## config.mk

```make
export PLATFORM = ihp-sg13g2
export DESIGN_NAME = cpu_run_ctrl
export DESIGN_NICKNAME = d
export VERILOG_FILES = /design/src/rtl/cpu_run_ctrl.sv
export SDC_FILE = /design/constraint.sdc
export NUM_CORES = 1
export LEC_CHECK = 0
export BUFFER_PORTS_ARGS = -buffer_cell sg13g2_buf_2
export CORE_UTILIZATION = 40
export CTS_BUF_LIST = sg13g2_buf_2 sg13g2_buf_4 sg13g2_buf_8
export CTS_CLUSTER_DIAMETER = 150
export DETAILED_ROUTE_END_ITERATION = 8
export GPL_TIMING_DRIVEN = 0
export SETUP_SLACK_MARGIN = 0.05
export SLEW_MARGIN = 25
export SYNTH_ARGS = -nofsm -noshare
export SYNTH_HDL_FRONTEND = slang
export SYNTH_SLANG_ARGS = --single-unit
```

## constraint.sdc

```tcl
create_clock -name CLK -period 27.9 [get_ports CLK]
set_input_delay 4.185 -clock CLK [delete_from_list [all_inputs] [get_ports CLK]]
set_output_delay 4.185 -clock CLK [all_outputs]
set_load 0.005 [all_outputs]
```

## src/rtl/cpu_run_ctrl.sv

```systemverilog
// -----------------------------------------------------------------------------
// cpu_run_ctrl
//
// Run controller for the pipelined RISC-V core. It sequences the core's
// active-low reset and clock enable, counts executed RUN cycles, and halts on
// a cycle limit, a PC breakpoint or (optionally) an ebreak fetch. It also
// keeps the last TRACE_DEPTH fetched {PC, instruction} pairs in a ring buffer
// that can be read back at any time.
//
// Build option:
//   CPU_RUN_CTRL_EBREAK_EN  - when defined, an ebreak fetch (32'h0010_0073)
//                             halts the run with cause 2'b11. When undefined,
//                             instr_in is only stored in the trace.
//
// Ports:
//   CLK            in   clock, rising edge
//   Reset          in   asynchronous active-high reset
//   start          in   one-cycle pulse, begins/restarts a run (IDLE/HALT)
//   pc_in          in   core fetch PC
//   instr_in       in   core fetched instruction
//   bp_addr        in   breakpoint addresses, entry k at [k*PC_W +: PC_W]
//   bp_valid       in   per-breakpoint enable
//   trace_rd_idx   in   trace read index, 0 = most recent
//   cpu_resetn     out  core reset, active low
//   cpu_en         out  core clock enable
//   done           out  high while halted
//   halt_cause     out  00 none, 01 limit, 10 breakpoint, 11 ebreak
//   cycle_cnt      out  RUN cycles executed in the current run
//   trace_count    out  valid trace entries, saturating at TRACE_DEPTH
//   trace_rd_pc    out  registered trace PC (0 for an invalid index)
//   trace_rd_instr out  registered trace instruction (0 for an invalid index)
// -----------------------------------------------------------------------------
module cpu_run_ctrl #(
    parameter int PC_W        = 32,
    parameter int RST_CYCLES  = 1,
    parameter int MAX_CYCLES  = 23,
    parameter int TRACE_DEPTH = 8,
    parameter int NUM_BP      = 2
) (
    input  logic                           CLK,
    input  logic                           Reset,
    input  logic                           start,
    input  logic [PC_W-1:0]                pc_in,
    input  logic [31:0]                    instr_in,
    input  logic [NUM_BP*PC_W-1:0]         bp_addr,
    input  logic [NUM_BP-1:0]              bp_valid,
    input  logic [$clog2(TRACE_DEPTH)-1:0] trace_rd_idx,
    output logic                           cpu_resetn,
    output logic                           cpu_en,
    output logic                           done,
    output logic [1:0]                     halt_cause,
    output logic [31:0]                    cycle_cnt,
    output logic [$clog2(TRACE_DEPTH):0]   trace_count,
    output logic [PC_W-1:0]                trace_rd_pc,
    output logic [31:0]                    trace_rd_instr
);

    localparam int IW  = $clog2(TRACE_DEPTH);
    localparam int RCW = $clog2(RST_CYCLES + 1);

    typedef enum logic [1:0] {
        ST_IDLE = 2'd0,
        ST_RST  = 2'd1,
        ST_RUN  = 2'd2,
        ST_HALT = 2'd3
    } state_t;

    state_t            state;
    state_t            next_state;
    logic [RCW-1:0]    rst_cnt;
    logic [IW-1:0]     wr_ptr;
    logic [PC_W-1:0]   ring_pc    [TRACE_DEPTH];
    logic [31:0]       ring_instr [TRACE_DEPTH];

    logic              bp_hit;
    logic              ebreak_hit;
    logic              limit_hit;
    logic [31:0]       cycle_inc;
    logic [1:0]        run_cause;
    logic              enter_rst;
    logic [IW-1:0]     rd_slot;
    logic              rd_valid;

    // Breakpoint match: any enabled entry equal to the sampled fetch PC.
    always_comb begin
        bp_hit = 1'b0;
        for (int k = 0; k < NUM_BP; k++) begin
            bp_hit = bp_hit | (bp_valid[k] & (pc_in == bp_addr[k*PC_W +: PC_W]));
        end
    end

`ifdef CPU_RUN_CTRL_EBREAK_EN
    assign ebreak_hit = (instr_in == 32'h0010_0073);
`else
    assign ebreak_hit = 1'b0;
`endif

    // The limit compares the count after this cycle is added, so the run
    // lasts exactly MAX_CYCLES RUN cycles.
    assign cycle_inc = cycle_cnt + 32'd1;
    assign limit_hit = (cycle_inc == 32'(MAX_CYCLES));

    // Halt cause priority: breakpoint > ebreak > limit.
    always_comb begin
        if (bp_hit) begin
            run_cause = 2'b10;
        end else if (ebreak_hit) begin
            run_cause = 2'b11;
        end else if (limit_hit) begin
            run_cause = 2'b01;
        end else begin
            run_cause = 2'b00;
        end
    end

    // FSM state register.
    always_ff @(posedge CLK or posedge Reset) begin
        if (Reset) begin
            state <= ST_IDLE;
        end else begin
            state <= next_state;
        end
    end

    // FSM next-state logic; start is ignored in RST and RUN.
    always_comb begin
        next_state = state;
        case (state)
            ST_IDLE: begin
                if (start) next_state = ST_RST;
                else       next_state = ST_IDLE;
            end
            ST_RST: begin
                if (rst_cnt == RCW'(1)) next_state = ST_RUN;
                else                    next_state = ST_RST;
            end
            ST_RUN: begin
                if (run_cause != 2'b00) next_state = ST_HALT;
                else                    next_state = ST_RUN;
            end
            ST_HALT: begin
                if (start) next_state = ST_RST;
                else       next_state = ST_HALT;
            end
            default: next_state = ST_IDLE;
        endcase
    end

    assign enter_rst = (next_state == ST_RST) && (state != ST_RST);

    // Run bookkeeping: reset countdown, cycle counter, cause, trace pointers.
    always_ff @(posedge CLK or posedge Reset) begin
        if (Reset) begin
            rst_cnt     <= '0;
            cycle_cnt   <= 32'd0;
            halt_cause  <= 2'b00;
            trace_count <= '0;
            wr_ptr      <= '0;
        end else if (enter_rst) begin
            rst_cnt     <= RCW'(RST_CYCLES);
            cycle_cnt   <= 32'd0;
            halt_cause  <= 2'b00;
            trace_count <= '0;
            wr_ptr      <= '0;
        end else if (state == ST_RST) begin
            rst_cnt <= rst_cnt - RCW'(1);
        end else if (state == ST_RUN) begin
            cycle_cnt  <= cycle_inc;
            halt_cause <= run_cause;
            wr_ptr     <= wr_ptr + IW'(1);
            if (trace_count != (IW+1)'(TRACE_DEPTH)) begin
                trace_count <= trace_count + (IW+1)'(1);
            end
        end
    end

    // Trace ring storage: one entry written per RUN cycle.
    always_ff @(posedge CLK or posedge Reset) begin
        if (Reset) begin
            for (int i = 0; i < TRACE_DEPTH; i++) begin
                ring_pc[i]    <= '0;
                ring_instr[i] <= 32'd0;
            end
        end else if ((state == ST_RUN) && !enter_rst) begin
            ring_pc[wr_ptr]    <= pc_in;
            ring_instr[wr_ptr] <= instr_in;
        end
    end

    // Index 0 is the newest entry, i.e. the slot just behind the write pointer.
    assign rd_slot  = wr_ptr - IW'(1) - trace_rd_idx;
    assign rd_valid = ({1'b0, trace_rd_idx} < trace_count);

    // Registered trace read; uses pre-write ring contents in a write cycle.
    always_ff @(posedge CLK or posedge Reset) begin
        if (Reset) begin
            trace_rd_pc    <= '0;
            trace_rd_instr <= 32'd0;
        end else if (rd_valid) begin
            trace_rd_pc    <= ring_pc[rd_slot];
            trace_rd_instr <= ring_instr[rd_slot];
        end else begin
            trace_rd_pc    <= '0;
            trace_rd_instr <= 32'd0;
        end
    end

    // Core control outputs registered from the state being entered.
    always_ff @(posedge CLK or posedge Reset) begin
        if (Reset) begin
            cpu_resetn <= 1'b0;
            cpu_en     <= 1'b0;
            done       <= 1'b0;
        end else begin
            cpu_resetn <= (next_state == ST_RUN) || (next_state == ST_HALT);
            cpu_en     <= (next_state == ST_RUN);
            done       <= (next_state == ST_HALT);
        end
    end

endmodule

```

### Yosys cells after proc, flatten, opt, wreduce, memory -nomap -nowiden

Index checks and enable logic that the tools add are counted.

| storage, ports and cells | value |
|---|---|
| output and inout bits | 105 |
| flip-flop bits (word level) | 623 |

| cells by class | value |
|---|---|
| muxes and demuxes | 34 |
| bitwise operators | 5 |
| reductions and logical operators | 12 |
| equality and inequality tests | 12 |
| order comparisons | 4 |
| add/subtract/negate cells | 6 |

Operators by type and width:

| kind | number |
|---|---|
| bitwise mux 256 bit | 2 |
| two-way mux 32 bit | 10 |
| binary-select mux 32 bit (select 3 bit) | 2 |
| demux 32 bit (select 3 bit) | 1 |
| == test 32 bit | 2 |
| adder 32 x 1 -> 32 bit, second input constant | 1 |
| == test 32 x 5 -> 1 bit, second input constant | 1 |
| two-way mux 4 bit | 4 |
| two-way mux 2 bit | 6 |
| two-way mux 3 bit | 3 |
| == test 2 bit, second input constant | 4 |
| >= comparator 4 bit, second input constant | 2 |
| inverter 3 -> 4 bit | 2 |
| one-hot mux 2 bit (4 select lines) | 1 |
| nonzero test 2 bit | 4 |
| two-way mux 1 bit | 5 |
| adder 4 x 1 -> 4 bit, second input constant | 1 |
| == test 2 x 1 -> 1 bit, second input constant | 2 |
| less-than comparator 3 x 4 -> 1 bit | 1 |
| less-than comparator 4 x 1 -> 1 bit, second input constant | 1 |
| inequality test 4 bit, second input constant | 1 |
| adder 3 x 1 -> 3 bit, second input constant | 1 |
| logical AND 1 bit | 3 |
| AND reduction 3 bit | 1 |
| 11 further kinds | 12 |

### Longest topological paths before layout

Gate-level depths: netlist of the first run.

| depth | value |
|---|---|
| depth in word-level cells | 11 |
| gate-level depth with buffers | 11 |
| depth with buffers taken out | 6 |

### Least setup slack after synthesis of the first run

OpenSTA, ideal clock, no wires.

| timing path | value |
|---|---|
| path kind | input to register |
| start | input port trace_rd_idx[1] |
| end | register trace_rd_instr[21] |
| data arrival time | 5319 ps |
| path slack | 22455 ps |
| stages on the path | 10 |
| data required time | 27774 ps |
| cell sequence | buf_1 nand2b_1 a21oi_1 xnor2_1 buf_2 buf_2 buf_2 mux4_1 nand2b_1 a21oi_1 |

| on the way | value |
|---|---|
| longest elaborated chain between the ends | 6 |

Ends and longest elaborated chain:

| item | line | RTL |
|---|---|---|
| from (decl) | 47 | `input logic [$clog2(TRACE_DEPTH)-1:0] trace_rd_idx,` |
| subtractor 3 bit | 191 | `assign rd_slot = wr_ptr - IW'(1) - trace_rd_idx;` |
| inverter 3 -> 4 bit (implied by the code) | 201 | `trace_rd_instr <= ring_instr[rd_slot];` |
| binary-select mux 32 bit (select 3 bit) | 201 |  |
| two-way mux 32 bit (implied by the code) (2 in series) | 201 |  |
| two-way mux 32 bit (*) | 199 | `end else if (rd_valid) begin` |
| to (signal assigned) | 201 |  |
| to (decl) | 55 | `output logic [31:0] trace_rd_instr` |

Mark *: on every way between the ends. The rest lies on a longest branch, timed or not. The select of a mux whose other input is x is not followed.
A chain may end at the register's enable or synchronous reset.

### Worst setup path after layout of the first run

| timing path | value |
|---|---|
| start | input port trace_rd_idx[1] |
| end | register trace_rd_pc[19] |

| on the way | value |
|---|---|
| longest elaborated chain between the ends | 6 |

Ends and longest elaborated chain:

| item | line | RTL |
|---|---|---|
| subtractor 3 bit | 191 |  |
| inverter 3 -> 4 bit (implied by the code) | 200 | `trace_rd_pc <= ring_pc[rd_slot];` |
| binary-select mux 32 bit (select 3 bit) | 200 |  |
| two-way mux 32 bit (implied by the code) (2 in series) | 200 |  |
| two-way mux 32 bit (*) | 199 |  |
| to (signal assigned) | 200 |  |
| to (decl) | 54 | `output logic [PC_W-1:0] trace_rd_pc,` |

Marked as above.

==> results of run 1 <==
==> metal layers <==
| layer | up-vias | global-route usage, % | part of all wire (%) |
|---|---|---|---|
| Metal1 | 8991 | - | - |
| Metal2 | 8855 | 21.9 | 51 |
| Metal3 | 228 | 16.3 | 47 |
| Metal4 | 4 | 0.195 | 1.5 |
| Metal5 | - | 0 | 0.0061 |
==> stage by stage <==
step                utilization, %  setup slack (ns)  total power, mW
floorplan                        -             13.07             1.41
global placement              41.5              9.30             1.48
detailed placement            42.9             21.19             1.43
CTS                           44.7             21.61             1.90
global route                  44.7             21.51             1.94
finish                        44.7             21.58             1.90
==> power by group through the flow <==
stage	combinational (mW)	sequential [mW]	clock, mW
4_1_cts	0.170	1.25	0.479
6_report	0.169	1.25	0.481
5_1_grt	0.182	1.25	0.511
3_3_place_gp	0.157	1.32	0
3_5_place_dp	0.169	1.26	0
2_1_floorplan	0.113	1.30	0
==> sequential cells by signal (all words and copies together), names as in the netlist <==
register and count:
cpu_en 1, cpu_resetn 1, cycle_cnt 32, done 1
halt_cause 2, ring_instr 256, ring_pc 256, rst_cnt 1
state 1, trace_count 4, trace_rd_instr 32, trace_rd_pc 32
wr_ptr 3
==> final cells by class <==
class                           instances  area (um2)  area share (%)
Buffer                                231        2090            3.61
Clock buffer                           97        2290            3.96
Clock inverter                          1        7.26          0.0125
Inverter                               10        54.4          0.0941
Multi-Input combinational cell       1178       19500            33.7
Sequential cell                       622       30500            52.7
Timing Repair Buffer                  434        3470            5.99
==> cell families (layout without fill, tap and decap cells) <==
family,after synthesis,after routing,synth area share (%)
compound gates,140,140,2.51
buf+inv,241,773,4.11
simple gates,314,314,5.30
xor+xnor,80,80,2.23
flops,622,622,58.5
mux,644,644,27.3
==> cell usage in the layout, fill, tap and decap left out <==
master,count
dfrbpq_1,622
or4_1,4
inv_2,1
a21o_1,7
or3_1,1
xor2_1,60
a221oi_1,1
nor3_1,16
xnor2_1,20
or2_1,6
nand2b_1,75
nand3_1,16
nor4_1,23
a22oi_1,3
mux2_2,1
mux4_1,128
and2_1,5
buf_8,107
nor3_2,1
inv_1,10
buf_1,405
nor2b_1,3
nor4_2,1
o21ai_1,50
and4_1,5
nand3b_1,2
and3_1,5
nand2_1,105
nand4_1,13
buf_2,235
mux2_1,515
buf_16,1
buf_4,14
nor2_1,33
a21oi_1,79
==> how the worst max path moves through the flow <==
stage	startpoint	endpoint	cells after the start
2_1_floorplan	Reset	cpu_en	1
3_3_place_gp	Reset	ring_instr[54]	2
3_5_place_dp	trace_rd_idx[1]	trace_rd_pc[18]	12
4_1_cts	trace_rd_idx[1]	trace_rd_pc[18]	12
5_1_grt	trace_rd_idx[1]	trace_rd_pc[18]	12
6_report	trace_rd_idx[1]	trace_rd_pc[19]	12
==> critical path: stages <==
cell	delay [ns]
buf_1	0.12
nand2b_1	0.11
a21oi_1	0.10
xnor2_1	0.10
buf_2	0.14
buf_4	0.14
buf_1	0.40
buf_4	0.26
buf_1	0.44
mux4_1	0.29
nand2b_1	0.08
a21oi_1	0.16
==> reports/metrics.cfg, run 1 <==
[run_status]
status = complete, but fails checks
failed_checks = max-fanout violations

[pwr]
vdd_drop_max_mv = 0.575
switching_share_pct = 16.7
p_leak_nw = 4880
seq_power_share_pct = 65.8
clkPwrFrac_pct = 25.4
p_per_area_nw_per_um2 = 32.8
combPwrFrac_pct = 8.9
switching_power_uw = 316
p_int_mw = 1.58

[sta]
post-route-period-util_pct = 22.7
finalMaxSlewViolations = 0
slew_headroom_pct = 66.7
rsz0062_at_grt = false
drv_fanout = 1
fmax_mhz = 158
period_needed_ns = 6.32
holdWs_ns = 0.280
clock_skew_ns = 0.0116
setup_viol = 0
timing_hold_violations_final = 0
worstMarginPinSlew_ns = 0.835
finalSetupTns_ns = 0

[synthesis]
synth_area_leaders = dfrbpq_1, mux2_1, mux4_1, buf_1, xor2_1
synthCells = 2041
synth_flop_cell = dfrbpq_1
synth-seq-area-share_pct = 58.5
avgSynthCellArea_um2 = 25.5
synthTopCellsByCount = dfrbpq_1, mux2_1, buf_1, mux4_1, nand2_1
yosysMostFrequentCell = dfrbpq_1
synth_top_area_share_pct = 58.5
ys_seq_elements = 622
syn_area_um2 = 52100
yosys.area.top_type = dfrbpq_1
synth_cell_types = 34
syn-num-nets = 2177
synth_warnings = 1

[global_route]
overflow = 0
grt_pass1_vias = 19906
grt_use_total_pct = 9.48
grt_pass1_wl_mm = 167
grt_max_degree = 17
antenna_found_initial = 0

[hold_path]
min_to = rst_cnt
hold_depth = 2
hold_class = reg2reg
min_from = rst_cnt

[placement]
post-place-cells = 2475
gp_congestion = 0.581
postPlaceCellArea_um2 = 55600
post-dp-hpwl_mm = 88.2
numPortBuffers = 175

[floorplan]
start_util_pct = 40.2
die_w_um = 396
die_area_um2 = 157000
placementRows = 95
taps = 0
pin_count = 241
dieHeight_um = 396
core_area_um2 = 129000

[clocking]
cts_buffers = 95
cts_hold_buffers = 0
clk_latency_ns = 0.39
cts.sinks = 622
htreeDepth = 4
cts-resized-gates = 0
clock_path_buffers = 3
clockRootBuffer = buf_8
cts_tree = done
postCtsSetupRepairBufs = 0
cts.clk_slew.worst_paths_ns = 0.03

[cells_and_area]
fillers = 7241
antennaDiodeCount = 0
nets = 2708
drive_above_1_share_pct = 14.0
finalNonFillerCells = 2573
area_delta_synth_final_pct = 11.1
fin_area_um2 = 57800

[job]
cap_violations = 0

[critical_path]
criticalPathCategory = in2reg
setup.worst_path.end_class = flop
cp_max_fo = 8
r2r_end = trace_rd_pc[19]
arrival_ns = 6.54
cp-start-kind = primary input
cp.required_ns = 28.12
r2r_slack_ns = 25.12
ff2ff_path_depth = 13
timing.rr.start = wr_ptr[0]

[routing]
first_pass_iters = 5
drc = 0
routed_wl_mm = 116
via_per_inst = 7.03
dr.first_iter.drc_count = 844
via_count = 18078
wl_metal4_mm = 1.73
wl_per_cell_um = 45.0
wl_metal3_mm = 54.9
metal2_length_mm = 59.0
drtAntennaViolNets = 0

No activity file was read; power rests on OpenSTA's default activity.
==> run 2: changes to the inputs <==
==> constraint.sdc (replaced) <==
create_clock -name CLK -period 6.1 [get_ports CLK]
set_input_delay 0.915 -clock CLK [delete_from_list [all_inputs] [get_ports CLK]]
set_output_delay 0.915 -clock CLK [all_outputs]
set_load 0.005 [all_outputs]
==> reports/metrics.cfg, run 2 (same netlist as run 1, synthesis figures left out) <==
[run_status]
status = complete, but fails checks
failed_checks = max-fanout violations

[pwr]
power_mw = 8.66  ; +360%
p_leak_nw = 4890  ; +0.12%
vdd_drop_max_mv = 3.70  ; +540%
p_per_area_nw_per_um2 = 150  ; +360%

[floorplan]
dieHeight_um = 396  ; unchanged
pin_count = 241  ; unchanged
die_w_um = 396  ; unchanged
start_util_pct = 40.2  ; unchanged
core_area_um2 = 129000  ; unchanged
taps = 0  ; unchanged
placementRows = 95  ; unchanged
die_area_um2 = 157000  ; unchanged

[global_route]
grt_use_total_pct = 9.52  ; +0.038 points
overflow = 0  ; unchanged
antenna_found_initial = 0  ; unchanged
grt_pass1_vias = 19896  ; -0.050%
grt_max_degree = 17  ; unchanged
grt_pass1_wl_mm = 168  ; +0.69%

[cells_and_area]
final_common_cell = dfrbpq_1
antennaDiodeCount = 0  ; unchanged
reg_top3 = ring_instr x256, ring_pc x256
finalNonFillerCells = 2573  ; unchanged
multiInputGateArea_um2 = 19500  ; unchanged
postLayoutCoreUtil_pct = 44.7  ; about the same
layout_common_cells = dfrbpq_1, mux2_1, buf_1
seq_area_um2 = 30500  ; unchanged
fin_area_um2 = 57900  ; about the same
fillers = 7208  ; -0.46%
nets = 2708  ; unchanged
drive_above_1_share_pct = 14.1  ; +0.039 points
area_delta_synth_final_pct = 11.1  ; about the same

[clocking]
cts-resized-gates = 0  ; unchanged
cts_buffers = 95  ; unchanged
htreeDepth = 4  ; unchanged
cts_tree = done
cts.sinks = 622  ; unchanged
clk_latency_ns = 0.38  ; about the same
cts.clk_slew.worst_paths_ns = 0.03  ; about the same
clockRootBuffer = buf_8
clock_path_buffers = 3  ; unchanged
postCtsSetupRepairBufs = 0  ; unchanged
cts_hold_buffers = 0  ; unchanged

[sta]
holdWs_ns = 0.306  ; +0.0257 ns
rsz0062_at_grt = false
worst_slack_ns = 3.12  ; -18.46 ns
finalMaxSlewViolations = 0  ; unchanged
post-route-period-util_pct = 48.8
timing_hold_violations_final = 0  ; unchanged
finalSetupTns_ns = 0  ; unchanged
fmax_mhz = 336
drv_fanout = 1  ; unchanged
worstMarginPinSlew_ns = 0.849  ; +0.0141 ns
clock_skew_ns = 0.00887  ; -0.00271 ns
slew_headroom_pct = 66.1  ; -0.56 points
period_needed_ns = 2.98
setup_viol = 0  ; unchanged

[hold_path]
hold_class = reg2reg
min_from = rst_cnt

[placement]
gp_congestion = 0.586  ; +0.90%
numPortBuffers = 175  ; unchanged
post-place-cells = 2475  ; unchanged
post-dp-hpwl_mm = 88.5  ; +0.34%
postPlaceCellArea_um2 = 55600  ; about the same
pre_cts_ws_ns = 2.72  ; -18.48 ns

[routing]
wl_metal3_mm = 54.3  ; -1.1%
wl_metal4_mm = 2.14  ; +23%
via_count = 18210  ; +0.73%
wl_per_cell_um = 45.2  ; +0.49%
drc = 0  ; unchanged
metal2_length_mm = 59.6  ; +1.0%
first_pass_iters = 4  ; -1
via_per_inst = 7.08  ; +0.73%
routed_wl_mm = 116  ; +0.49%
drtAntennaViolNets = 0  ; unchanged
dr.first_iter.drc_count = 924  ; +9.5%

[critical_path]
cp.required_ns = 6.31  ; -21.81 ns
setup.worst_path.start = trace_rd_idx[1]
cp-start-kind = primary input
cp_max_fo = 8  ; unchanged
arrival_ns = 3.19  ; -3.35 ns
setup.worst_path.end_class = flop
timing.rr.start = wr_ptr[0]
criticalPathCategory = in2reg

[job]
cap_violations = 0  ; unchanged

==> run 2: changes by cell type in the layout (fill, tap and decap cells not counted) <==
cell | before | now
inv_1 | 10 | 9
inv_4 | 0 | 1
==> run 2: critical path, cell delays in order <==
cell and delay (ns):
buf_1 0.12, nand2b_1 0.11, a21oi_1 0.10, xnor2_1 0.10, buf_2 0.15, buf_4 0.14
buf_1 0.41, buf_4 0.25, buf_1 0.39, mux4_1 0.27, nand2b_1 0.06, a21oi_1 0.16
==> run 2: final timing paths <==
| path | slack [ns] | endpoint | cells past startpoint |
|---|---|---|---|
| min | 0.31 | rst_cnt | 2 |
| max | 3.12 | trace_rd_pc[29] | 12 |
| max reg2reg | 3.37 | trace_rd_pc[29] | 13 |
| max in group asynchronous | 4.10 | done | 7 |
| min in group asynchronous | 1.15 | ring_pc[50] | 4 |
| min reg2reg | 0.31 | rst_cnt | 2 |
==> run 2: report_power, final <==
group	switching (mW)	internal (mW)
logic	0.357	0.412
registers	0.0810	5.62
clock network	1.01	1.17
==> run 2: layer usage <==
layer   global-route usage, %  vias up  part of all wire, %
Metal5                 0.0153        -                 0.15
Metal3                   16.1      311                   47
Metal4                  0.142       12                  1.8
Metal2                   22.4     8904                   51
Metal1                      -     8983                    -
==> run 2: layout make-up <==
type                       instances  share of cell area [%]
sequential                       622                    52.7
multi-input combinational       1178                    33.7
timing repair buffer             434                    5.99
clock buffer                      97                    3.95
buffer                           231                    3.61
inverter                          10                   0.103
clock inverter                     1                  0.0125
==> run 3: changes to the inputs <==
==> constraint.sdc (replaced) <==
create_clock -name CLK -period 2.4 [get_ports CLK]
set_input_delay 0.36 -clock CLK [delete_from_list [all_inputs] [get_ports CLK]]
set_output_delay 0.36 -clock CLK [all_outputs]
set_load 0.005 [all_outputs]
==> reports/metrics.cfg, run 3 (same netlist as run 1, synthesis figures left out) <==
[sta]
setup_viol = 0  ; unchanged
finalSetupTns_ns = 0  ; unchanged
timing_hold_violations_final = 0  ; unchanged
fmax_mhz = 454
period_needed_ns = 2.20
clock_skew_ns = 0.00958  ; +0.000705 ns
slew_headroom_pct = 66.6  ; +0.44 points
post-route-period-util_pct = 91.7
worst_slack_ns = 0.200  ; -2.92 ns
drv_fanout = 1  ; unchanged
finalMaxSlewViolations = 0  ; unchanged
worstMarginPinSlew_ns = 0.838  ; -0.0111 ns
rsz0062_at_grt = false

[run_status]
status = complete, but fails checks
failed_checks = max-fanout violations

[hold_path]
hold_class = in2reg

[critical_path]
cp-start-kind = flop
criticalPathCategory = reg2reg
ff2ff_path_depth = 11  ; -2
timing.rr.start = cpu_resetn
r2r_slack_ns = 0.20  ; -3.17 ns
cp_max_fo = 8  ; unchanged
r2r_end = ring_pc[229]
setup.worst_path.start = cpu_resetn
cp.required_ns = 2.67  ; -3.64 ns
cp-endpoint = ring_pc[229]
arrival_ns = 2.47  ; -0.72 ns
setup.worst_path.end_class = flop

[pwr]
p_per_area_nw_per_um2 = 381  ; +150%
p_leak_nw = 4880  ; about the same
vdd_drop_max_mv = 10.9  ; +190%

[job]
cap_violations = 0  ; unchanged

[global_route]
grt_use_total_pct = 9.61  ; +0.089 points
antenna_found_initial = 0  ; unchanged
grt_pass1_vias = 20007  ; +0.56%
overflow = 0  ; unchanged
grt_pass1_wl_mm = 169  ; +0.56%
grt_max_degree = 17  ; unchanged

[clocking]
clk_latency_ns = 0.39  ; about the same
postCtsSetupRepairBufs = 0  ; unchanged
clock_path_buffers = 3  ; unchanged
cts.clk_slew.worst_paths_ns = 0.03  ; about the same
htreeDepth = 4  ; unchanged
cts-resized-gates = 13  ; +13
clockRootBuffer = buf_8
cts_tree = done
cts_hold_buffers = 0  ; unchanged
cts.sinks = 622  ; unchanged
cts_buffers = 95  ; unchanged

[cells_and_area]
final_common_cell = dfrbpq_1
postLayoutCoreUtil_pct = 44.8  ; +0.074 points
finalNonFillerCells = 2575  ; +0.078%
reg_top3 = ring_instr x256, ring_pc x256
layout_common_cells = dfrbpq_1, mux2_1, buf_1
nets = 2710  ; +0.074%
drive_above_1_share_pct = 15.3  ; +1.3 points
fillers = 7169  ; -0.54%
area_delta_synth_final_pct = 11.3
antennaDiodeCount = 0  ; unchanged

[routing]
routed_wl_mm = 117  ; +0.88%
drc = 0  ; unchanged
wl_per_cell_um = 45.5  ; +0.81%
dr.first_iter.drc_count = 886  ; -4.1%
first_pass_iters = 5  ; +1
via_count = 18179  ; -0.17%
drtAntennaViolNets = 0  ; unchanged
via_per_inst = 7.06  ; -0.25%

[floorplan]
die_area_um2 = 157000  ; unchanged
taps = 0  ; unchanged
die_w_um = 396  ; unchanged
start_util_pct = 40.2  ; unchanged
dieHeight_um = 396  ; unchanged
core_area_um2 = 129000  ; unchanged
placementRows = 95  ; unchanged
pin_count = 241  ; unchanged

[placement]
post-place-cells = 2477  ; +0.081%
numPortBuffers = 175  ; unchanged
post-dp-hpwl_mm = 89.1  ; +0.72%
pre_cts_ws_ns = -0.527  ; -3.24 ns
gp_congestion = 0.576  ; -1.8%

-- run 3: cell types whose count changed in the layout (fill, tap and decap cells not counted), sizes merged --
| cell | delta |
|---|---|
| buf | +2 |
-- run 3: worst min path at each step --
| stage | endpoint | slack, ns | depth (start not counted) | start |
|---|---|---|---|---|
| finish | ring_pc[235] | 0.19 | 2 | pc_in[11] |
| global route | ring_pc[231] | 0.12 | 2 | pc_in[7] |
| CTS | ring_pc[235] | 0.14 | 2 | pc_in[11] |
| detailed placement | rst_cnt | 0.29 | 2 | rst_cnt |
| global placement | rst_cnt | 0.27 | 2 | rst_cnt |
| floorplan | rst_cnt | 0.26 | 2 | rst_cnt |
-- run 3: power by group --
part | internal (mW) | total [mW] | switching [mW]
Combinational | 1.05 | 1.97 | 0.927
Sequential | 14.3 | 14.5 | 0.197
Clock | 2.98 | 5.60 | 2.62
Total | 18.3 | 22.1 | 3.74
-- run 3: worst max-delay path, stage by stage, from the launching register on --
cell      delay, ns
dfrbpq_1       0.21
buf_1          0.16
nand2b_1       0.07
buf_1          0.09
buf_1          0.11
buf_1          0.17
nor4_1         0.14
buf_2          0.18
buf_2          0.28
buf_2          0.17
buf_1          0.27
mux2_1         0.23
-- run 3: final cells by class --
cell class	count	area, um2	share of cell area (%)
Buffer	231	2090	3.60
Timing Repair Buffer	436	3550	6.13
Inverter	10	67.1	0.116
Multi-Input combinational cell	1178	19500	33.6
Clock inverter	1	7.26	0.0125
Clock buffer	97	2290	3.95
Sequential cell	622	30500	52.6
-- run 3: routing by layer --
layer | routed length [um] | global-route usage, % | vias up
Metal1 | - | - | 8972
Metal2 | 60400 | 22.5 | 8956
Metal3 | 54800 | 16.3 | 246
Metal4 | 1950 | 0.163 | 5
Metal5 | 50 | 0 | -
-- run 3: through the flow --
stage	total power, mW	hold WS [ns]	instance area (um2)
2_1_floorplan	15.9	0.262	52100
3_3_place_gp	16.5	0.273	53700
3_5_place_dp	16.6	0.288	55600
4_1_cts	22.1	0.140	57900
5_1_grt	22.6	0.117	57900
6_report	22.1	0.191	57900
